This design was run with modified .lib files in place of the original ASAP7 PDK's. Gate delays, capacitances and power were changed (see the excerpt below), so these are not the results of the original ASAP7. The PDK's .lef, .gds and wire RC files are unchanged.

[config.mk]
export PLATFORM = asap7
export DESIGN_NAME = dbg_step_ctrl
export DESIGN_NICKNAME = d
export VERILOG_FILES = /design/src/rtl/dbg_step_ctrl.sv
export SDC_FILE = /design/constraint.sdc
export NUM_CORES = 1
export LEC_CHECK = 0
export BUFFER_PORTS_ARGS = -buffer_cell BUFx2_ASAP7_75t_R
export CORE_MARGIN = 2
export CORE_UTILIZATION = 50
export CORNER = WC
export DETAILED_ROUTE_END_ITERATION = 7
export HOLD_SLACK_MARGIN = 2.0
export PLACE_DENSITY = 0.74
export REMOVE_ABC_BUFFERS = 1
export SLEW_MARGIN = 20
export SYNTH_ARGS = -nofsm -noshare
export SYNTH_HDL_FRONTEND = slang
export SYNTH_SLANG_ARGS = --single-unit
export WC_NLDM_LIB_FILES = /design/modified/asap7sc7p5t_AO_RVT_SS_nldm_211120.lib /design/modified/asap7sc7p5t_INVBUF_RVT_SS_nldm_220122.lib /design/modified/asap7sc7p5t_OA_RVT_SS_nldm_211120.lib /design/modified/asap7sc7p5t_SIMPLE_RVT_SS_nldm_211120.lib /design/modified/asap7sc7p5t_SEQ_RVT_SS_nldm_220123.lib
[constraint.sdc]
# times in ps, capacitances in fF
create_clock -name clk -period 720 [get_ports clk]
set_clock_uncertainty 10 [all_clocks]
set_input_delay 144 -clock clk [delete_from_list [all_inputs] [get_ports clk]]
set_output_delay 144 -clock clk [all_outputs]
set_load 2 [all_outputs]
[src/rtl/dbg_step_ctrl.sv]
// Debug single-step / run controller generating a registered CPU step clock with PC breakpoints.
// Define DBG_CYCLE_CNT_EN to build the 32-bit clk_cpu pulse counter on cyc_cnt.
module dbg_step_ctrl #(
  parameter int NUM_BP = 4,
  parameter int PC_W   = 32,
  parameter int CNT_W  = 16
) (
  input  logic            clk,
  input  logic            rstn,
  input  logic            cmd_valid,
  output logic            cmd_ready,
  input  logic [2:0]      cmd_op,
  input  logic [3:0]      cmd_idx,
  input  logic [PC_W-1:0] cmd_arg,
  input  logic            halt_req,
  input  logic [PC_W-1:0] pc_chk,
  output logic            clk_cpu,
  output logic            busy,
  output logic            bp_hit,
  output logic [3:0]      bp_idx,
  output logic [31:0]     cyc_cnt
);

  localparam logic [2:0] OP_STEP    = 3'd1;
  localparam logic [2:0] OP_RUN     = 3'd2;
  localparam logic [2:0] OP_SET_BP  = 3'd3;
  localparam logic [2:0] OP_CLR_BP  = 3'd4;
  localparam logic [2:0] OP_CLR_ALL = 3'd5;

  typedef enum logic [1:0] {S_IDLE, S_HI, S_LO} state_t;

  state_t            state_q, state_d;
  logic              clk_cpu_q, clk_cpu_d;
  logic              busy_q, busy_d;
  logic              bp_hit_q, bp_hit_d;
  logic [3:0]        bp_idx_q, bp_idx_d;
  logic [CNT_W-1:0]  cnt_q, cnt_d;
  logic              step_mode_q, step_mode_d;
  logic              halt_pend_q, halt_pend_d;
  logic [PC_W-1:0]   bp_addr_q [NUM_BP];
  logic [PC_W-1:0]   bp_addr_d [NUM_BP];
  logic [NUM_BP-1:0] bp_en_q, bp_en_d;
  logic [NUM_BP-1:0] bp_match;
  logic              hit_any;
  logic [3:0]        hit_idx;
  logic              cmd_acc;
  logic              stop;

  genvar gi;
  generate
    for (gi = 0; gi < NUM_BP; gi++) begin : g_cmp
      assign bp_match[gi] = bp_en_q[gi] && (bp_addr_q[gi] == pc_chk);
    end
  endgenerate

  // Scan downwards so the lowest matching index wins.
  always_comb begin
    hit_any = |bp_match;
    hit_idx = 4'd0;
    for (int i = NUM_BP - 1; i >= 0; i--) begin
      if (bp_match[i]) hit_idx = 4'(i);
    end
  end

  assign cmd_acc = cmd_valid && (state_q == S_IDLE);

  always_comb begin
    state_d     = state_q;
    bp_hit_d    = bp_hit_q;
    bp_idx_d    = bp_idx_q;
    cnt_d       = cnt_q;
    step_mode_d = step_mode_q;
    halt_pend_d = halt_pend_q;
    bp_addr_d   = bp_addr_q;
    bp_en_d     = bp_en_q;
    stop        = 1'b0;
    case (state_q)
      S_IDLE: begin
        halt_pend_d = 1'b0;
        if (cmd_acc) begin
          if (cmd_op >= OP_STEP && cmd_op <= OP_CLR_ALL) bp_hit_d = 1'b0;
          case (cmd_op)
            OP_STEP: begin
              cnt_d       = (cmd_arg[CNT_W-1:0] == '0) ? CNT_W'(1) : cmd_arg[CNT_W-1:0];
              step_mode_d = 1'b1;
              state_d     = S_HI;
            end
            OP_RUN: begin
              step_mode_d = 1'b0;
              state_d     = S_HI;
            end
            OP_SET_BP: begin
              for (int i = 0; i < NUM_BP; i++) begin
                if (cmd_idx == 4'(i)) begin
                  bp_addr_d[i] = cmd_arg;
                  bp_en_d[i]   = 1'b1;
                end
              end
            end
            OP_CLR_BP: begin
              for (int i = 0; i < NUM_BP; i++) begin
                if (cmd_idx == 4'(i)) bp_en_d[i] = 1'b0;
              end
            end
            OP_CLR_ALL: bp_en_d = '0;
            default: ;
          endcase
        end
      end
      S_HI: begin
        // A halt seen mid-pulse is held so the following LO still stops.
        if (halt_req) halt_pend_d = 1'b1;
        state_d = S_LO;
      end
      S_LO: begin
        stop = hit_any || halt_req || halt_pend_q || (step_mode_q && cnt_q == CNT_W'(1));
        if (hit_any) begin
          bp_hit_d = 1'b1;
          bp_idx_d = hit_idx;
        end
        if (stop) begin
          state_d     = S_IDLE;
          halt_pend_d = 1'b0;
        end else begin
          state_d = S_HI;
          if (step_mode_q) cnt_d = cnt_q - CNT_W'(1);
        end
      end
      default: state_d = S_IDLE;
    endcase
    clk_cpu_d = (state_d == S_HI);
    busy_d    = (state_d == S_HI) || (state_d == S_LO);
  end

  always_ff @(posedge clk or negedge rstn) begin
    if (!rstn) begin
      state_q     <= S_IDLE;
      clk_cpu_q   <= 1'b0;
      busy_q      <= 1'b0;
      bp_hit_q    <= 1'b0;
      bp_idx_q    <= 4'd0;
      cnt_q       <= '0;
      step_mode_q <= 1'b0;
      halt_pend_q <= 1'b0;
      bp_en_q     <= '0;
      for (int i = 0; i < NUM_BP; i++) bp_addr_q[i] <= '0;
    end else begin
      state_q     <= state_d;
      clk_cpu_q   <= clk_cpu_d;
      busy_q      <= busy_d;
      bp_hit_q    <= bp_hit_d;
      bp_idx_q    <= bp_idx_d;
      cnt_q       <= cnt_d;
      step_mode_q <= step_mode_d;
      halt_pend_q <= halt_pend_d;
      bp_en_q     <= bp_en_d;
      bp_addr_q   <= bp_addr_d;
    end
  end

`ifdef DBG_CYCLE_CNT_EN
  logic [31:0] cyc_cnt_q, cyc_cnt_d;

  // HI is only ever entered from IDLE or LO, so every HI next-state is an entry.
  always_comb begin
    cyc_cnt_d = cyc_cnt_q;
    if (state_d == S_HI) cyc_cnt_d = cyc_cnt_q + 32'd1;
  end

  always_ff @(posedge clk or negedge rstn) begin
    if (!rstn) cyc_cnt_q <= 32'd0;
    else       cyc_cnt_q <= cyc_cnt_d;
  end

  assign cyc_cnt = cyc_cnt_q;
`else
  assign cyc_cnt = 32'd0;
`endif

  assign cmd_ready = (state_q == S_IDLE);
  assign clk_cpu   = clk_cpu_q;
  assign busy      = busy_q;
  assign bp_hit    = bp_hit_q;
  assign bp_idx    = bp_idx_q;

endmodule

[asap7_excerpts/config.mk]
# Excerpt of asap7/config.mk
# The design's config.mk overrides what is set with ?=.
export DONT_USE_CELLS          = *x1p*_ASAP7* *xp*_ASAP7*
export DONT_USE_CELLS          += SDF* ICG*
export IO_PLACER_H             ?= M4
export IO_PLACER_V             ?= M5
export MIN_ROUTING_LAYER       ?= M2
export MIN_CLK_ROUTING_LAYER   ?= M4
export MAX_ROUTING_LAYER       ?= M7
[asap7_excerpts/tech.lef]
# Excerpt of asap7/lef/asap7_tech_1x_201209.lef
LAYER M1
  TYPE ROUTING ;
  DIRECTION VERTICAL ;
  PITCH 0.036 ;
  WIDTH 0.018 ;
END M1
LAYER M2
  TYPE ROUTING ;
  DIRECTION HORIZONTAL ;
  WIDTH 0.018 ;
  PITCH 0.045 0.036 ;
END M2
LAYER M3
  TYPE ROUTING ;
  DIRECTION VERTICAL ;
  PITCH 0.036 ;
  WIDTH 0.018 ;
END M3
LAYER M4
  TYPE ROUTING ;
  DIRECTION HORIZONTAL ;
  PITCH 0.048 ;
  WIDTH 0.024 ;
END M4
LAYER M5
  TYPE ROUTING ;
  DIRECTION VERTICAL ;
  PITCH 0.048 ;
  WIDTH 0.024 ;
END M5
LAYER M6
  TYPE ROUTING ;
  DIRECTION HORIZONTAL ;
  PITCH 0.064 ;
  WIDTH 0.032 ;
END M6
LAYER M7
  TYPE ROUTING ;
  DIRECTION VERTICAL ;
  PITCH 0.064 ;
  WIDTH 0.032 ;
  TYPE ROUTING ;
  DIRECTION VERTICAL ;
END M7
# Excerpt of asap7/lef/asap7sc7p5t_28_R_1x_220121a.lef
SITE asap7sc7p5t
  CLASS CORE ;
  SIZE 0.054 BY 0.270 ;
END asap7sc7p5t
[asap7_excerpts/setRC.tcl]
# Excerpt of asap7/setRC.tcl
# Resistance in kohm and capacitance in fF, per um of wire. Final timing uses extracted values instead.
set_layer_rc -layer M2 -resistance 4.62311E-02 -capacitance 1.84542E-01
set_layer_rc -layer M3 -resistance 3.63251E-02 -capacitance 1.53955E-01
set_layer_rc -layer M4 -resistance 2.03083E-02 -capacitance 1.89434E-01
set_layer_rc -layer M5 -resistance 1.93005E-02 -capacitance 1.71593E-01
set_layer_rc -layer M6 -resistance 1.18619E-02 -capacitance 1.76146E-01
set_layer_rc -layer M7 -resistance 1.25311E-02 -capacitance 1.47030E-01
set_wire_rc -signal -resistance 3.23151E-02 -capacitance 1.73323E-01
set_wire_rc -clock -resistance 5.13971E-02 -capacitance 1.44549E-01
[asap7_excerpts/modified/cells.lib]
/* Modified .lib (not the original ASAP7 values) */
/* Excerpt of the modified library that the flow read. Cells: for some kinds of gate, the type with
   the most instances after synthesis (run 1). Some cells of the worst setup path after layout (run
   1) are included. Some of that path's arcs have their delay table, with only the index points near
   the path's slews and loads. Of an arc's conditions, only those that set its delay on the path are
   kept. The other tables are samples, cut to their first index points. All files have the units and
   conditions of the first. Other cells, attributes and tables are omitted. */
/* /design/modified/asap7sc7p5t_AO_RVT_SS_nldm_211120.lib (modified) */
library (asap7sc7p5t_AO_RVT_SS_nldm_211120) {
  delay_model : table_lookup;
  capacitive_load_unit (1,ff);
  leakage_power_unit : "1pW";
  time_unit : "1ps";
  voltage_unit : "1V";
  input_threshold_pct_fall : 50;
  input_threshold_pct_rise : 50;
  nom_voltage : 0.63;
  output_threshold_pct_fall : 50;
  output_threshold_pct_rise : 50;
  slew_lower_threshold_pct_fall : 10;
  slew_lower_threshold_pct_rise : 10;
  slew_upper_threshold_pct_fall : 90;
  slew_upper_threshold_pct_rise : 90;
  lu_table_template (delay_template_7x7_x1) {
    variable_1 : input_net_transition;
    variable_2 : total_output_net_capacitance;
  }
  cell (AO21x1_ASAP7_75t_R) {
    area : 0.08748;
    leakage_power () {
      value : 2903.94;
    }
    pin (Y) {
      direction : output;
      function : "(A1 * A2) + (B)";
      timing () {
        related_pin : "A1";
        timing_sense : positive_unate;
        timing_type : combinational;
        cell_fall (delay_template_7x7_x1) {
          index_1 ("20, 40, 80");
          index_2 ("5.76, 11.52");
          values ( \
            "51.8536, 75.7409", \
            "57.016, 80.8958", \
            "65.1203, 89.057" \
          );
        }
      }
    }
    pin (A1) {
      direction : input;
      capacitance : 0.632842;
      rise_capacitance : 0.632842;
      fall_capacitance : 0.623684;
    }
    pin (A2) {
      direction : input;
      capacitance : 0.64975;
      rise_capacitance : 0.649457;
      fall_capacitance : 0.64975;
    }
    pin (B) {
      direction : input;
      capacitance : 0.650843;
      rise_capacitance : 0.646169;
      fall_capacitance : 0.650843;
    }
  }
}
/* /design/modified/asap7sc7p5t_INVBUF_RVT_SS_nldm_220122.lib (modified) */
library (asap7sc7p5t_INVBUF_RVT_SS_nldm_211120) {
  lu_table_template (delay_template_7x7_x1) {
    variable_1 : input_net_transition;
    variable_2 : total_output_net_capacitance;
  }
  cell (BUFx2_ASAP7_75t_R) {
    area : 0.0729;
    leakage_power () {
      value : 3111.74;
    }
    pin (Y) {
      direction : output;
      function : "A";
    }
    pin (A) {
      direction : input;
      capacitance : 0.45585;
      rise_capacitance : 0.45585;
      fall_capacitance : 0.455738;
    }
  }
  cell (BUFx6f_ASAP7_75t_R) {
    area : 0.1458;
    pin (Y) {
      direction : output;
      function : "A";
      timing () {
        related_pin : "A";
        timing_sense : positive_unate;
        timing_type : combinational;
        cell_fall (delay_template_7x7_x1) {
          index_1 ("40, 80, 160");
          index_2 ("5.76, 11.52");
          values ( \
            "47.3064, 54.1018", \
            "59.876, 67.0768", \
            "76.5134, 84.2148" \
          );
        }
      }
    }
    pin (A) {
      direction : input;
      capacitance : 1.00732;
      rise_capacitance : 1.00732;
      fall_capacitance : 1.00622;
    }
  }
  cell (INVx1_ASAP7_75t_R) {
    area : 0.04374;
    leakage_power () {
      value : 1039.52;
    }
    pin (Y) {
      direction : output;
      function : "!A";
      timing () {
        related_pin : "A";
        timing_sense : negative_unate;
        timing_type : combinational;
        cell_rise (delay_template_7x7_x1) {
          index_1 ("5, 10");
          index_2 ("0.72, 1.44");
          values ( \
            "13.0162, 19.1565", \
            "15.3342, 21.5169" \
          );
        }
      }
    }
    pin (A) {
      direction : input;
      capacitance : 0.64243;
      rise_capacitance : 0.64243;
      fall_capacitance : 0.641704;
    }
  }
}
/* /design/modified/asap7sc7p5t_OA_RVT_SS_nldm_211120.lib (modified) */
library (asap7sc7p5t_OA_RVT_SS_nldm_211120) {
  lu_table_template (delay_template_7x7_x1) {
    variable_1 : input_net_transition;
    variable_2 : total_output_net_capacitance;
  }
  power_lut_template (power_template_7x7_x1) {
    variable_1 : input_transition_time;
    variable_2 : total_output_net_capacitance;
  }
  cell (OA21x2_ASAP7_75t_R) {
    area : 0.10206;
    leakage_power () {
      value : 2845.08;
    }
    pin (Y) {
      direction : output;
      function : "(A1 * B) + (A2 * B)";
      timing () {
        related_pin : "B";
        timing_sense : positive_unate;
        timing_type : combinational;
        when : "(A1 * !A2)";
        cell_fall (delay_template_7x7_x1) {
          index_1 ("10, 20, 40");
          index_2 ("1.44, 2.88, 5.76");
          values ( \
            "23.9787, 28.0166, 34.9747", \
            "27.3424, 31.3843, 38.3521", \
            "33.5865, 37.6667, 44.7151" \
          );
        }
      }
      internal_power () {
        related_pin : "B";
        when : "(!A1 * A2)";
        rise_power (power_template_7x7_x1) {
          index_1 ("5, 10");
          index_2 ("1.44, 2.88, 5.76");
          values ( \
            "0.191339, 0.199744, 0.207576", \
            "0.188662, 0.196771, 0.204737" \
          );
        }
      }
    }
    pin (A1) {
      direction : input;
      capacitance : 0.713077;
      rise_capacitance : 0.70658;
      fall_capacitance : 0.713077;
    }
    pin (A2) {
      direction : input;
      capacitance : 0.754664;
      rise_capacitance : 0.754664;
      fall_capacitance : 0.753582;
    }
    pin (B) {
      direction : input;
      capacitance : 0.738935;
      rise_capacitance : 0.738935;
      fall_capacitance : 0.73051;
    }
  }
}
/* /design/modified/asap7sc7p5t_SIMPLE_RVT_SS_nldm_211120.lib (modified) */
library (asap7sc7p5t_SIMPLE_RVT_SS_nldm_211120) {
  lu_table_template (delay_template_7x7_x1) {
    variable_1 : input_net_transition;
    variable_2 : total_output_net_capacitance;
  }
  power_lut_template (power_template_7x7_x1) {
    variable_1 : input_transition_time;
    variable_2 : total_output_net_capacitance;
  }
  cell (AND2x2_ASAP7_75t_R) {
    area : 0.08748;
    leakage_power () {
      value : 4946.03;
    }
    pin (Y) {
      direction : output;
      function : "(A * B)";
    }
    pin (A) {
      direction : input;
      capacitance : 0.474346;
      rise_capacitance : 0.474346;
      fall_capacitance : 0.463383;
    }
    pin (B) {
      direction : input;
      capacitance : 0.519811;
      rise_capacitance : 0.519281;
      fall_capacitance : 0.519811;
    }
  }
  cell (AND4x2_ASAP7_75t_R) {
    area : 0.11664;
    pin (Y) {
      direction : output;
      function : "(A * B * C * D)";
      timing () {
        related_pin : "D";
        timing_sense : positive_unate;
        timing_type : combinational;
        cell_fall (delay_template_7x7_x1) {
          index_1 ("20, 40");
          index_2 ("2.88, 5.76");
          values ( \
            "44.4103, 53.7986", \
            "53.151, 62.4931" \
          );
        }
      }
    }
    pin (A) {
      direction : input;
      capacitance : 0.585033;
      rise_capacitance : 0.5846;
      fall_capacitance : 0.585033;
    }
    pin (B) {
      direction : input;
      capacitance : 0.540754;
      rise_capacitance : 0.540754;
      fall_capacitance : 0.530646;
    }
    pin (C) {
      direction : input;
      capacitance : 0.536907;
      rise_capacitance : 0.536907;
      fall_capacitance : 0.525837;
    }
    pin (D) {
      direction : input;
      capacitance : 0.55564;
      rise_capacitance : 0.55564;
      fall_capacitance : 0.543313;
    }
  }
  cell (NAND2x1_ASAP7_75t_R) {
    area : 0.08748;
    leakage_power () {
      value : 1070.89;
    }
    pin (Y) {
      direction : output;
      function : "(!A) + (!B)";
      timing () {
        related_pin : "A";
        timing_sense : negative_unate;
        timing_type : combinational;
        cell_rise (delay_template_7x7_x1) {
          index_1 ("5, 10, 20");
          index_2 ("0.72, 1.44, 2.88");
          values ( \
            "20.5308, 27.0409, 39.7867", \
            "22.786, 29.3519, 42.1506", \
            "27.6382, 34.1643, 46.9634" \
          );
        }
      }
      internal_power () {
        related_pin : "B";
        rise_power (power_template_7x7_x1) {
          index_1 ("5, 10, 20");
          index_2 ("0.72, 1.44");
          values ( \
            "0.151737, 0.156483", \
            "0.145505, 0.151448", \
            "0.140666, 0.143872" \
          );
        }
      }
    }
    pin (A) {
      direction : input;
      capacitance : 1.02664;
      rise_capacitance : 1.02664;
      fall_capacitance : 0.990586;
    }
    pin (B) {
      direction : input;
      capacitance : 1.02613;
      rise_capacitance : 1.02603;
      fall_capacitance : 1.02613;
    }
  }
  cell (NOR2x1_ASAP7_75t_R) {
    area : 0.08748;
    leakage_power () {
      value : 2529.23;
    }
    pin (Y) {
      direction : output;
      function : "(!A * !B)";
      timing () {
        related_pin : "A";
        timing_sense : negative_unate;
        timing_type : combinational;
        cell_rise (delay_template_7x7_x1) {
          index_1 ("5, 10");
          index_2 ("0.72, 1.44, 2.88");
          values ( \
            "13.108, 17.4791, 26.1259", \
            "14.6422, 19.0457, 27.728" \
          );
        }
      }
    }
    pin (A) {
      direction : input;
      capacitance : 0.846185;
      rise_capacitance : 0.821783;
      fall_capacitance : 0.846185;
    }
    pin (B) {
      direction : input;
      capacitance : 0.860089;
      rise_capacitance : 0.860089;
      fall_capacitance : 0.858538;
    }
  }
  cell (OR4x1_ASAP7_75t_R) {
    area : 0.10206;
    leakage_power () {
      value : 2148.54;
    }
    pin (Y) {
      direction : output;
      function : "(A) + (B) + (C) + (D)";
    }
    pin (A) {
      direction : input;
      capacitance : 0.742344;
      rise_capacitance : 0.742344;
      fall_capacitance : 0.738568;
    }
    pin (B) {
      direction : input;
      capacitance : 0.683239;
      rise_capacitance : 0.674665;
      fall_capacitance : 0.683239;
    }
    pin (C) {
      direction : input;
      capacitance : 0.677843;
      rise_capacitance : 0.667249;
      fall_capacitance : 0.677843;
    }
    pin (D) {
      direction : input;
      capacitance : 0.703428;
      rise_capacitance : 0.69049;
      fall_capacitance : 0.703428;
    }
  }
  cell (OR5x1_ASAP7_75t_R) {
    area : 0.11664;
    pin (Y) {
      direction : output;
      function : "(A) + (B) + (C) + (D) + (E)";
      timing () {
        related_pin : "E";
        timing_sense : positive_unate;
        timing_type : combinational;
        cell_fall (delay_template_7x7_x1) {
          index_1 ("40, 80");
          index_2 ("0.72, 1.44");
          values ( \
            "96.7638, 105.682", \
            "103.286, 112.17" \
          );
        }
      }
    }
    pin (A) {
      direction : input;
      capacitance : 0.647298;
      rise_capacitance : 0.647298;
      fall_capacitance : 0.644508;
    }
    pin (B) {
      direction : input;
      capacitance : 0.58255;
      rise_capacitance : 0.574194;
      fall_capacitance : 0.58255;
    }
    pin (C) {
      direction : input;
      capacitance : 0.58048;
      rise_capacitance : 0.569602;
      fall_capacitance : 0.58048;
    }
    pin (D) {
      direction : input;
      capacitance : 0.582195;
      rise_capacitance : 0.569382;
      fall_capacitance : 0.582195;
    }
    pin (E) {
      direction : input;
      capacitance : 0.632038;
      rise_capacitance : 0.617899;
      fall_capacitance : 0.632038;
    }
  }
  cell (TIEHIx1_ASAP7_75t_R) {
    area : 0.04374;
    leakage_power () {
      value : 1.54607;
    }
    pin (H) {
      direction : output;
      function : "1";
    }
  }
  cell (XNOR2x1_ASAP7_75t_R) {
    area : 0.17496;
    pin (Y) {
      direction : output;
      function : "(A * B) + (!A * !B)";
      timing () {
        related_pin : "A";
        timing_sense : positive_unate;
        timing_type : combinational;
        when : "B";
        cell_fall (delay_template_7x7_x1) {
          index_1 ("40, 80, 160");
          index_2 ("1.44, 2.88");
          values ( \
            "59.0344, 68.5354", \
            "72.3392, 82.0974", \
            "89.648, 99.9341" \
          );
        }
      }
    }
    pin (A) {
      direction : input;
      capacitance : 1.82496;
      rise_capacitance : 1.80931;
      fall_capacitance : 1.82496;
    }
    pin (B) {
      direction : input;
      capacitance : 1.83652;
      rise_capacitance : 1.82897;
      fall_capacitance : 1.83652;
    }
  }
  cell (XOR2x2_ASAP7_75t_R) {
    area : 0.16038;
    leakage_power () {
      value : 7405.94;
    }
    pin (Y) {
      direction : output;
      function : "(A * !B) + (!A * B)";
    }
    pin (A) {
      direction : input;
      capacitance : 1.1099;
      rise_capacitance : 1.02639;
      fall_capacitance : 1.1099;
    }
    pin (B) {
      direction : input;
      capacitance : 1.18051;
      rise_capacitance : 1.18051;
      fall_capacitance : 1.17003;
    }
  }
}
/* /design/modified/asap7sc7p5t_SEQ_RVT_SS_nldm_220123.lib (modified) */
library (asap7sc7p5t_SEQ_RVT_SS_nldm_220123) {
  lu_table_template (delay_template_7x7) {
    variable_1 : input_net_transition;
    variable_2 : total_output_net_capacitance;
  }
  power_lut_template (passive_power_template_7x1) {
    variable_1 : input_transition_time;
  }
  cell (DFFASRHQNx1_ASAP7_75t_R) {
    area : 0.37908;
    leakage_power () {
      value : 5445.97;
    }
    pin (QN) {
      direction : output;
      function : "IQN";
      timing () {
        related_pin : "CLK";
        timing_sense : non_unate;
        timing_type : rising_edge;
        cell_fall (delay_template_7x7) {
          index_1 ("20, 40");
          index_2 ("2.88, 5.76");
          values ( \
            "97.3954, 115.68", \
            "103.549, 121.821" \
          );
        }
      }
    }
    pin (CLK) {
      direction : input;
      capacitance : 0.542477;
      rise_capacitance : 0.542477;
      fall_capacitance : 0.541745;
      internal_power () {
        when : "(!D * !RESETN * !SETN * !QN)";
        rise_power (passive_power_template_7x1) {
          index_1 ("5, 10, 20");
          values ( \
            "0.267458, 0.265477, 0.26234" \
          );
        }
      }
    }
    pin (D) {
      direction : input;
      capacitance : 0.659764;
      rise_capacitance : 0.659764;
      fall_capacitance : 0.652116;
    }
    pin (RESETN) {
      direction : input;
      capacitance : 0.880031;
      rise_capacitance : 0.880031;
      fall_capacitance : 0.876332;
    }
    pin (SETN) {
      direction : input;
      capacitance : 1.28301;
      rise_capacitance : 1.28301;
      fall_capacitance : 1.28238;
    }
    ff (IQN,IQNN) {
      clear : "!SETN";
      clocked_on : "CLK";
      next_state : "!D";
      preset : "!RESETN";
    }
  }
}
# results with the modified .lib
### The excerpt's cells in the synthesized netlist (run 1)

Instances and area:

| cell | number | area of all instances (um^2) |
|---|---|---|
| DFFASRHQNx1 | 156 | 59.136 |
| OA21x2 | 133 | 13.574 |
| NAND2x1 | 132 | 11.547 |
| BUFx2 | 100 | 7.290 |
| NOR2x1 | 81 | 7.086 |
| AO21x1 | 59 | 5.161 |
| INVx1 | 47 | 2.056 |
| OR4x1 | 40 | 4.082 |
| AND2x2 | 39 | 3.412 |
| XOR2x2 | 23 | 3.689 |
| OR5x1 | 22 | 2.566 |
| XNOR2x1 | 16 | 2.799 |
| BUFx6f | 6 | 0.875 |
| AND4x2 | 1 | 0.117 |
| TIEHIx1 | 1 | 0.044 |
| other types (29) | 234 | 29.043 |
| total | 1090 | 152.478 |

### Slew, load and delay along the final worst setup path (run 1)

Extracted parasitics: loads include the wires, and delays are computed at the effective capacitance, not at the whole load.

| launch | value |
|---|---|
| path kind | flip-flop to flip-flop |
| clock arrival at the launching flip-flop | 153.0 ps |

Arcs:

| cell | pins | transitions | input wire delay (ps) | slew at the input (ps) | fanout | output load (fF) | cell delay (ps) |
|---|---|---|---|---|---|---|---|
| DFFASRHQNx1 | CLK to QN | rise to fall | 0.0 | 32.2 | 2 | 3.22 | 103.2 |
| XNOR2x1 | A to Y | fall to fall | 0.3 | 57.1 | 2 | 1.93 | 67.9 |
| OR4x1 | C to Y | fall to fall | 0.4 | 46.8 | 1 | 1.68 | 89.7 |
| OR5x1 | E to Y | fall to fall | 0.3 | 41.8 | 1 | 0.93 | 99.6 |
| OR4x1 | D to Y | fall to fall | 0.1 | 35.3 | 1 | 0.98 | 81.2 |
| AND4x2 | D to Y | fall to fall | 0.1 | 31.3 | 2 | 2.90 | 49.1 |
| AO21x1 | A1 to Y | fall to fall | 0.7 | 26.0 | 9 | 8.00 | 61.6 |
| BUFx6f | A to Y | fall to fall | 2.1 | 78.2 | 7 | 7.82 | 61.7 |
| OA21x2 | B to Y | fall to fall | 0.6 | 28.3 | 1 | 0.78 | 28.1 |
| OA22x2 | B1 to Y | fall to fall | 0.1 | 13.5 | 1 | 0.80 | 35.3 |

| end of the path | value |
|---|---|
| arrival time | 835.0 ps |
| required time | 854.3 ps |
| setup slack | 19.3 ps |

# results with the modified .lib
==> run metrics, run 1 <==
total setup buffers inserted after CTS 0; WL per Instance 2.83 um; Nets 1459; setup violators final 0; Leak Pwr 2.93 uW; Worst-Skew Late Latency 156 ps; Final GP Congestion 0.695; Clock Tree Root BUFx4; Starting Density 50.7%; power per cell area 4110 nW/um2; vias in the first global route 10400; CTS sink count 156; Fillers 1583; status completed; most frequent cells in the layout DFFASRHQNx1 (156), TIEHIx1 (156), OA21x2 (133); M2 WL 1440 um; Total Wirelength 4310 um; Slew @ Worst Pin 249 ps; fmax 1430 MHz; Area contributors post-synth DFFASRHQNx1 (39%), OA21x2 (8.9%), NAND2x1 (7.6%), BUFx2 (4.8%), NOR2x1 (4.6%); Detail Route M3 WL 2050 um; Clock Tree Buf Depth 2; Layout area overhead 16.8%; Arrival @ worst endpoint 835 ps; TritonRoute pass-1 iters 4; antenna viol nets, final 0; Ant. Diodes 0; maximum resistive drop on vdd 1.55 mV; Iter 0 DRT Violations 352; DRC Markers 0; relative max-transition margin 22.3%; Hold WC Path Type primary input to register; Clk pin slew, worst setup/hold paths 34 ps; crit end category register; Tcrit/Tclk final 97.3%; cts repair resizes 0; CTS tree done; CTS Buf Count 17; H-tree depth 4; Vias per Instance 7.96; Yosys warning total 1; r2r setup slk 19 ps; DP Wirelength 3430 um; crit-path max FO 9; Die Area 461 um2; Seq. cell area 59.1 um2; Fin. Hold Viols 0; Crit Path Class register to register; via count 12100; max-slew violation count 0; multi-input logic area 79.6 um2; sequential area share after synthesis 38.8%; Die X 21.5 um; setup TNS 0 ps; area of the core 300 um2; Setup crit start kind register; post-synth top area cell DFFASRHQNx1; post-synth cell types 44; Yosys reg bits 156; hold_buf cts 1; share of layout cells above drive strength 1 36.2%; post-synth top area share 38.8%; maxcap violations 0; CP Data Required Time 854 ps; Syn Area/Cell 0.140 um2; I/O Buffers 80; Fin Hold WS 21.2 ps; first-pass GRT wire length 6210 um; Remaining Overflow, GRT 0; largest net degree at the start of global routing 65; crit path time final 701 ps; Row Count 64; Die Y 21.5 um; post-synthesis cell area 152 um2; M4 WL post-DR 595 um; GR Util All Layers 11.1%; cells after synthesis 1090; setup repair after global routing missed its margin false; IO Count 115
## stage by stage
| step | total power (uW) | util (%) | cell area, um2 | setup WS (ps) | cells |
|---|---|---|---|---|---|
| floorplan | 449 | - | 149 | -17.4 | 1148 |
| global placement | 509 | 57.0 | 171 | -63.0 | 1490 |
| detailed placement | 511 | 57.1 | 171 | -72.1 | 1492 |
| CTS | 729 | 59.3 | 178 | 29.6 | 1524 |
| global route | 746 | 59.3 | 178 | 17.5 | 1524 |
| finish | 732 | 59.3 | 178 | 19.3 | 1524 |
## path summary, 6_finish.rpt
kind / startpoint / to / cells past startpoint
setup / recovery: bp_addr_q[89]$_DFFE_PN0P_ / cnt_q[4]$_DFFE_PN0P_ / 9
hold / removal: cmd_arg[23] / bp_addr_q[87]$_DFFE_PN0P_ / 2
setup reg to reg: bp_addr_q[89]$_DFFE_PN0P_ / cnt_q[4]$_DFFE_PN0P_ / 9
hold reg to reg: cnt_q[9]$_DFFE_PN0P_ / cnt_q[9]$_DFFE_PN0P_ / 1
max in group asynchronous: rstn / bp_addr_q[97]$_DFFE_PN0P_ / 3
min in group asynchronous: rstn / bp_addr_q[112]$_DFFE_PN0P_ / 2
## critical path, cell delays in order (launching register included)
cell and delay, ps:
DFFASRHQNx1 103, XNOR2x1 68, OR4x1 90, OR5x1 100, OR4x1 81, AND4x2 49
AO21x1 62, BUFx6f 62, OA21x2 28, OA22x2 35
## flip-flops by register name (all words and copies together) (netlist names)
signal / count
bp_en_q: 4
clk_cpu: 1
bp_addr_q: 128
bp_hit: 1
state_q: 1
busy: 1
halt_pend_q: 1
cnt_q: 16
bp_idx: 2
step_mode_q: 1
## layer usage
layer,part of all wire (%),vias to the layer above,track usage [%]
M1,-,4139,-
M7,0.16,-,0.147
M6,0,4,0.0135
M4,14,146,3.63
M3,48,1129,21.7
M2,33,6705,24.8
M5,5.0,4,3.95
## final cells by class
class / instances / area share (%)
clock inverter: 9 / 0.884
tie: 190 / 4.67
sequential: 156 / 33.2
tap: 128 / 2.10
clock buffer: 22 / 2.79
inverter: 47 / 1.15
timing repair buffer: 217 / 10.5
multi-input combinational: 755 / 44.7
## power by group
part	switching, uW	total (uW)	internal [uW]
clock network	94.5	222	127
registers	37.0	311	274
logic	86.9	198	109
total	218	732	510
## kinds of logic (layout without fill, tap and decap cells)
kind of cell,after synthesis,in the layout,synth area share (%)
AND/OR/NAND/NOR,408,408,25.0
buffers and inverters,177,295,8.96
AO/OA/AOI/OAI,296,296,21.6
other,2,190,0.0574
XOR/XNOR,51,51,5.52
flip-flops,156,156,38.8
## synthesized netlist by cell type
| cell | instances |
|---|---|
| OA33x2 | 1 |
| OAI21x1 | 9 |
| TIEHIx1 | 1 |
| BUFx4f | 4 |
| OR5x1 | 22 |
| AO222x2 | 1 |
| AND3x1 | 14 |
| AO22x1 | 17 |
| INVx1 | 47 |
| DFFASRHQNx1 | 156 |
| OAI22x1 | 18 |
| AO221x1 | 7 |
| OA21x2 | 133 |
| OA211x2 | 9 |
| AOI221x1 | 1 |
| AND4x1 | 22 |
| BUFx2 | 100 |
| BUFx6f | 6 |
| AO21x1 | 59 |
| AO32x1 | 2 |
| NAND3x1 | 7 |
| AND4x2 | 1 |
| OR4x1 | 40 |
| OA22x2 | 17 |
| AO32x2 | 1 |
| NOR3x1 | 1 |
| OR2x2 | 17 |
| XOR2x2 | 23 |
| XNOR2x1 | 16 |
| AND3x2 | 1 |
| NAND2x1 | 132 |
| AOI22x1 | 12 |
| BUFx12f | 7 |
| TIELOx1 | 1 |
| NOR2x1 | 81 |
| AOI21x1 | 7 |
| XNOR2x2 | 12 |
| AND2x2 | 39 |
| OR3x1 | 20 |
| OR4x2 | 1 |
| AOI211x1 | 1 |
| OA222x2 | 1 |
| BUFx3 | 13 |
| AND5x1 | 10 |
No activity file was read; power rests on OpenSTA's default activity.
==> run 2, diff against run 1 <==
PLACE_DENSITY = 0.84   (was 0.74)
# results with the modified .lib
==> run 2 against run 1 <==
- sequential power barely moved
- first-iteration DRC count grew 7.4%
- via count hardly changed
- flip-flop and latch count unchanged
- highest routed layer is now M6
==> run metrics, run 2 (synthesized netlist as in run 1, its figures left out) <==
setup violators final 0 (unchanged); multi-input logic area 79.6 um2 (unchanged); Fin. Hold Viols 0 (unchanged); Pwr Total 723 uW (was 732 uW); R2R depth 9 (unchanged); biggest regs bp_addr_q: 128 flops, cnt_q: 16 flops, bp_en_q: 4 flops (unchanged); Hold WC Path Type primary input to register (unchanged); maxcap violations 0 (unchanged); Worst Hold Launch cmd_arg[16] (was cmd_arg[23]); GR Util All Layers 11.1% (about the same); Starting Density 50.7% (unchanged); Remaining Overflow, GRT 0 (unchanged); Clock Tree Root BUFx4 (unchanged); maximum resistive drop on vdd 1.62 mV (was 1.55 mV); first-pass GRT wire length 6290 um (was 6210 um); hold path cells 2 (unchanged); relative max-transition margin 34.7% (was 22.3%); PnR worst setup slack 24.4 ps (was 19.3 ps); M2 WL 1330 um (was 1440 um); IO Count 115 (unchanged); area of the core 300 um2 (unchanged); setup repair after global routing missed its margin false (unchanged); DP Wirelength 3410 um (was 3430 um); max reg flops 128 (unchanged); Setup crit start kind register (unchanged); CTS sink count 156 (unchanged); r2r setup slk 24 ps (was 19 ps); vias in the first global route 10800 (was 10400); antenna viol nets, final 0 (unchanged); H-tree depth 4 (unchanged); Layout area overhead 18.3% (was 16.8%); placed instance area 173 um2 (was 171 um2); Final Instance Area 180 um2 (was 178 um2); Final GP Congestion 0.719 (was 0.695); Die X 21.5 um (unchanged); WL per Instance 2.80 um (was 2.83 um); Slew @ Worst Pin 209 ps (was 249 ps); Nets 1478 (was 1459); Row Count 64 (unchanged); Crit Path Class register to register (unchanged); Fillers 1407 (was 1583); largest net degree at the start of global routing 53 (was 65); R2R Path End cnt_q[12]$_DFFE_PN0P_ (was cnt_q[4]$_DFFE_PN0P_); Ant. Diodes 0 (unchanged); fmax 1440 MHz (was 1430 MHz); Worst-Skew Late Latency 159 ps (was 156 ps); Iter 0 DRT Violations 378 (was 352); Final Util 60.1% (was 59.3%); reg2reg start bp_addr_q[77]$_DFFE_PN0P_ (was bp_addr_q[89]$_DFFE_PN0P_); CTS tree done (unchanged); Tcrit/Tclk final 96.6% (was 97.3%); Die Y 21.5 um (unchanged); Hold Crit Endpoint bp_addr_q[80]$_DFFE_PN0P_ (was bp_addr_q[87]$_DFFE_PN0P_); crit end category register (unchanged); Leak Pwr 3.00 uW (was 2.93 uW); via count 12100 (about the same); CP Data Required Time 860 ps (was 854 ps); Arrival @ worst endpoint 835 ps (about the same); Clock Tree Buf Depth 2 (unchanged); Detail Route M3 WL 2040 um (was 2050 um); crit path time final 696 ps (was 701 ps); status completed (unchanged); CTS Buf Count 17 (unchanged); Die Area 461 um2 (unchanged); M4 WL post-DR 728 um (was 595 um); most frequent cells in the layout DFFASRHQNx1 (156), TIEHIx1 (156), BUFx3 (140) (was DFFASRHQNx1 (156), TIEHIx1 (156), OA21x2 (133)); pre-CTS setup slack -65.6 ps (was -72.1 ps); Vias per Instance 7.86 (was 7.96); DRC Markers 0 (unchanged); I/O Buffers 80 (unchanged); share of layout cells above drive strength 1 37.1% (was 36.2%); TritonRoute pass-1 iters 4 (unchanged); power per cell area 4000 nW/um2 (was 4110 nW/um2); Clk pin slew, worst setup/hold paths 38 ps (was 34 ps); max-slew violation count 0 (unchanged); crit-path max FO 9 (unchanged); Max Used Layer M6 (was M7); Total Wirelength 4320 um (was 4310 um); Reg with most FFs bp_addr_q (unchanged); Seq. cell area 59.1 um2 (unchanged)
-- run 2: cell count changes in the layout (fill, tap and decap cells not counted), sizes merged --
cell / before / now
BUF: 239 / 254
CKINVDC: 3 / 9
INV: 53 / 52
-- run 2: timing repair --
item,CTS,global route
hold endpoints to repair,1,0
hold buffers,1,0
gates resized for setup,0,0
setup buffers,0,0
-- run 2: how the worst max path moves through the flow --
stage | from | end
floorplan | state_q[1]$_DFF_PN0_ | bp_addr_q[20]$_DFFE_PN0P_
global placement | pc_chk[15] | cnt_q[12]$_DFFE_PN0P_
detailed placement | pc_chk[15] | cnt_q[12]$_DFFE_PN0P_
CTS | bp_addr_q[69]$_DFFE_PN0P_ | cnt_q[12]$_DFFE_PN0P_
global route | bp_addr_q[68]$_DFFE_PN0P_ | cnt_q[12]$_DFFE_PN0P_
finish | bp_addr_q[77]$_DFFE_PN0P_ | cnt_q[12]$_DFFE_PN0P_
-- run 2: routing by layer --
layer	track usage, %	vias to the layer above
M1	-	4181
M6	0	0
M4	4.56	153
M2	24.0	6510
M3	22.1	1286
M5	3.84	4
M7	0	-
-- run 2: report_power, final --
part	internal (uW)	switching, uW
Sequential	273	36.7
Clock	98.5	111
Combinational	112	88.8
Total	483	236
-- run 2: layout make-up --
type,count,area share (%)
clock buffer,18,1.91
multi-input combinational,755,44.1
tie,190,4.61
timing repair buffer,236,11.4
sequential,156,32.8
clock inverter,14,2.04
tap,128,2.07
inverter,47,1.14
-- run 2: through the flow --
stage	instances	hold slack (ps)	TNS (ps)
2_1_floorplan	1148	64.0	-527
6_report	1544	16.7	0
4_1_cts	1544	15.2	0
5_1_grt	1544	9.60	0
3_3_place_gp	1511	66.7	-840
3_5_place_dp	1511	67.5	-898
-- run 2: critical path, cell delays in order, from the launching register on --
cell and delay (ps):
DFFASRHQNx1 107, XNOR2x1 66, OR4x1 85, OR5x1 100
OR4x1 80, AND4x2 47, AO21x1 66, BUFx6f 61
OA21x2 26, OA22x2 36
==> run 3, diff against run 2 <==
RECOVER_POWER = 25   (was unset)
# results with the modified .lib
==> run 3 against run 2 <==
- the flow now finishes with violations (slew limit)
- critical path depth did not move
- hold slack unchanged
- core utilization is 0.058 points lower
- via count about the same
- die area is the same
- combinational power about the same
- global-route usage unchanged
- wire length about the same
- clock power about the same
- non-clock buffer count stayed put
- critical endpoint unchanged
==> run metrics, run 3 (synthesized netlist as in run 1, its figures left out) <==
Hold WC Path Type primary input to register (unchanged); Final Instance Area 180 um2 (about the same); Fin. Hold Viols 0 (unchanged); vias in the first global route 10800 (unchanged); crit end category register (unchanged); Detail Route M3 WL 2040 um (unchanged); Fin Hold WS 16.7 ps (unchanged); GR M3 Demand/Resource 22.1% (unchanged); max-slew violation count 100 (was 0); Die Area 461 um2 (unchanged); Ant. Diodes 0 (unchanged); Fillers 1411 (was 1407); share of layout cells above drive strength 1 37.1% (unchanged); Iter 0 DRT Violations 378 (unchanged); antenna viol nets, final 0 (unchanged); placed instance area 173 um2 (unchanged); first-pass GRT wire length 6290 um (unchanged); max reg flops 128 (unchanged); r2r setup slk 24 ps (about the same); start point of the critical path bp_addr_q[77]$_DFFE_PN0P_ (unchanged); total setup buffers inserted after CTS 0 (unchanged); DRC Markers 0 (unchanged); Reg with most FFs bp_addr_q (unchanged); DP Wirelength 3410 um (unchanged); Clock Tree Root BUFx4 (unchanged); CTS Buf Count 17 (unchanged); most frequent cells in the layout DFFASRHQNx1 (156), TIEHIx1 (156), BUFx3 (140) (unchanged); Starting Density 50.7% (unchanged); WL per Instance 2.80 um (about the same); biggest regs bp_addr_q: 128 flops, cnt_q: 16 flops, bp_en_q: 4 flops (unchanged); Vias per Instance 7.86 (about the same); Clock Tree Buf Depth 2 (unchanged); CTS tree done (unchanged); relative max-transition margin -65.0% (was 34.7%); I/O Buffers 80 (unchanged); Slew @ Worst Pin 528 ps (was 209 ps); CP Data Required Time 860 ps (about the same); largest net degree at the start of global routing 53 (unchanged); maximum resistive drop on vdd 1.63 mV (was 1.62 mV); Final Util 60.0% (was 60.1%); Leak Pwr 2.99 uW (was 3.00 uW); M4 WL post-DR 727 um (was 728 um); crit-path max FO 9 (unchanged); reg2reg start bp_addr_q[77]$_DFFE_PN0P_ (unchanged); Row Count 64 (unchanged); M2 usage 24.0% (unchanged); Critical Path Sink cnt_q[12]$_DFFE_PN0P_ (unchanged); failing checks slew limit; maxcap violations 0 (unchanged); R2R Path End cnt_q[12]$_DFFE_PN0P_ (unchanged); setup repair after global routing missed its margin false (unchanged); Setup crit start kind register (unchanged); Clk pin slew, worst setup/hold paths 38 ps (about the same); Pwr Total 723 uW (about the same); Crit Path Class register to register (unchanged); CTS sink count 156 (unchanged); Layout area overhead 18.2% (was 18.3%); TritonRoute pass-1 iters 4 (unchanged); H-tree depth 4 (unchanged); R2R depth 9 (unchanged); power per cell area 4010 nW/um2 (was 4000 nW/um2); GR Util M4 4.56% (unchanged); Top Usage Layer GRT M2 (unchanged); via count 12100 (about the same); Die X 21.5 um (unchanged); fmax 1440 MHz (unchanged); Remaining Overflow, GRT 0 (unchanged); setup violators final 0 (unchanged); Worst-Skew Late Latency 159 ps (about the same); Arrival @ worst endpoint 835 ps (about the same); Nets 1478 (unchanged); IO Count 115 (unchanged); status finished, violations left (was completed); Final GP Congestion 0.719 (unchanged); area of the core 300 um2 (unchanged); GR Util All Layers 11.1% (unchanged); Die Y 21.5 um (unchanged); M2 WL 1330 um (unchanged); crit path time final 696 ps (unchanged); Tcrit/Tclk final 96.6% (unchanged); Total Wirelength 4320 um (about the same)
run 3: cell types whose count changed in the layout (fill, tap and decap cells not counted):
cell,previous run,this run
BUFx6f,16,15
BUFx8,1,0
BUFx2,80,82
run 3: what timing repair did:
item                                   CTS  global route
endpoints found under the hold margin    1             0
hold buffers                             1             0
gates resized for setup                  0             0
run 3: layer usage:
metal,up-vias,share of wire [%]
M7,-,0
M6,0,0.093
M5,4,5.0
M4,153,17
M3,1287,47
M2,6512,31
M1,4181,-
run 3: area by class of cell:
class / instances / area [um2] / share of cell area, %
Tap cell: 128 / 3.73 / 2.07
Clock buffer: 18 / 3.46 / 1.92
Multi-Input combinational cell: 755 / 79.6 / 44.1
Tie cell: 190 / 8.31 / 4.61
Sequential cell: 156 / 59.1 / 32.8
Timing Repair Buffer: 236 / 20.3 / 11.3
Inverter: 47 / 2.06 / 1.14
Clock inverter: 14 / 3.67 / 2.04
run 3: worst min-delay path by stage:
stage	end	slack, ps	cells after the start	from
3_5_place_dp	cnt_q[9]$_DFFE_PN0P_	68	1	cnt_q[9]$_DFFE_PN0P_
5_1_grt	bp_addr_q[91]$_DFFE_PN0P_	10	2	cmd_arg[27]
2_1_floorplan	cnt_q[9]$_DFFE_PN0P_	64	1	cnt_q[9]$_DFFE_PN0P_
4_1_cts	bp_addr_q[94]$_DFFE_PN0P_	15	2	cmd_arg[30]
3_3_place_gp	cnt_q[9]$_DFFE_PN0P_	67	1	cnt_q[9]$_DFFE_PN0P_
6_report	bp_addr_q[80]$_DFFE_PN0P_	17	2	cmd_arg[16]
run 3: stage by stage:
step / setup slack, ps / instances / setup TNS [ps]
3_5_place_dp: -65.6 / 1511 / -898
5_1_grt: 21.7 / 1544 / 0
4_1_cts: 29.5 / 1544 / 0
3_3_place_gp: -62.2 / 1511 / -840
6_report: 24.4 / 1544 / 0
2_1_floorplan: -17.4 / 1148 / -527
run 3: worst max-delay path, cell delays in order, from the launching register on:
cell and delay [ps]:
DFFASRHQNx1 107, XNOR2x1 66, OR4x1 85, OR5x1 100, OR4x1 80, AND4x2 47, AO21x1 66, BUFx6f 61
OA21x2 26, OA22x2 36
run 3: power breakdown:
part	switching, uW	leakage, uW	total, uW	internal, uW
combinational	88.8	2.20	203	112
clock	111	0.168	209	98.5
sequential	36.7	0.622	311	274
total	236	2.99	723	484
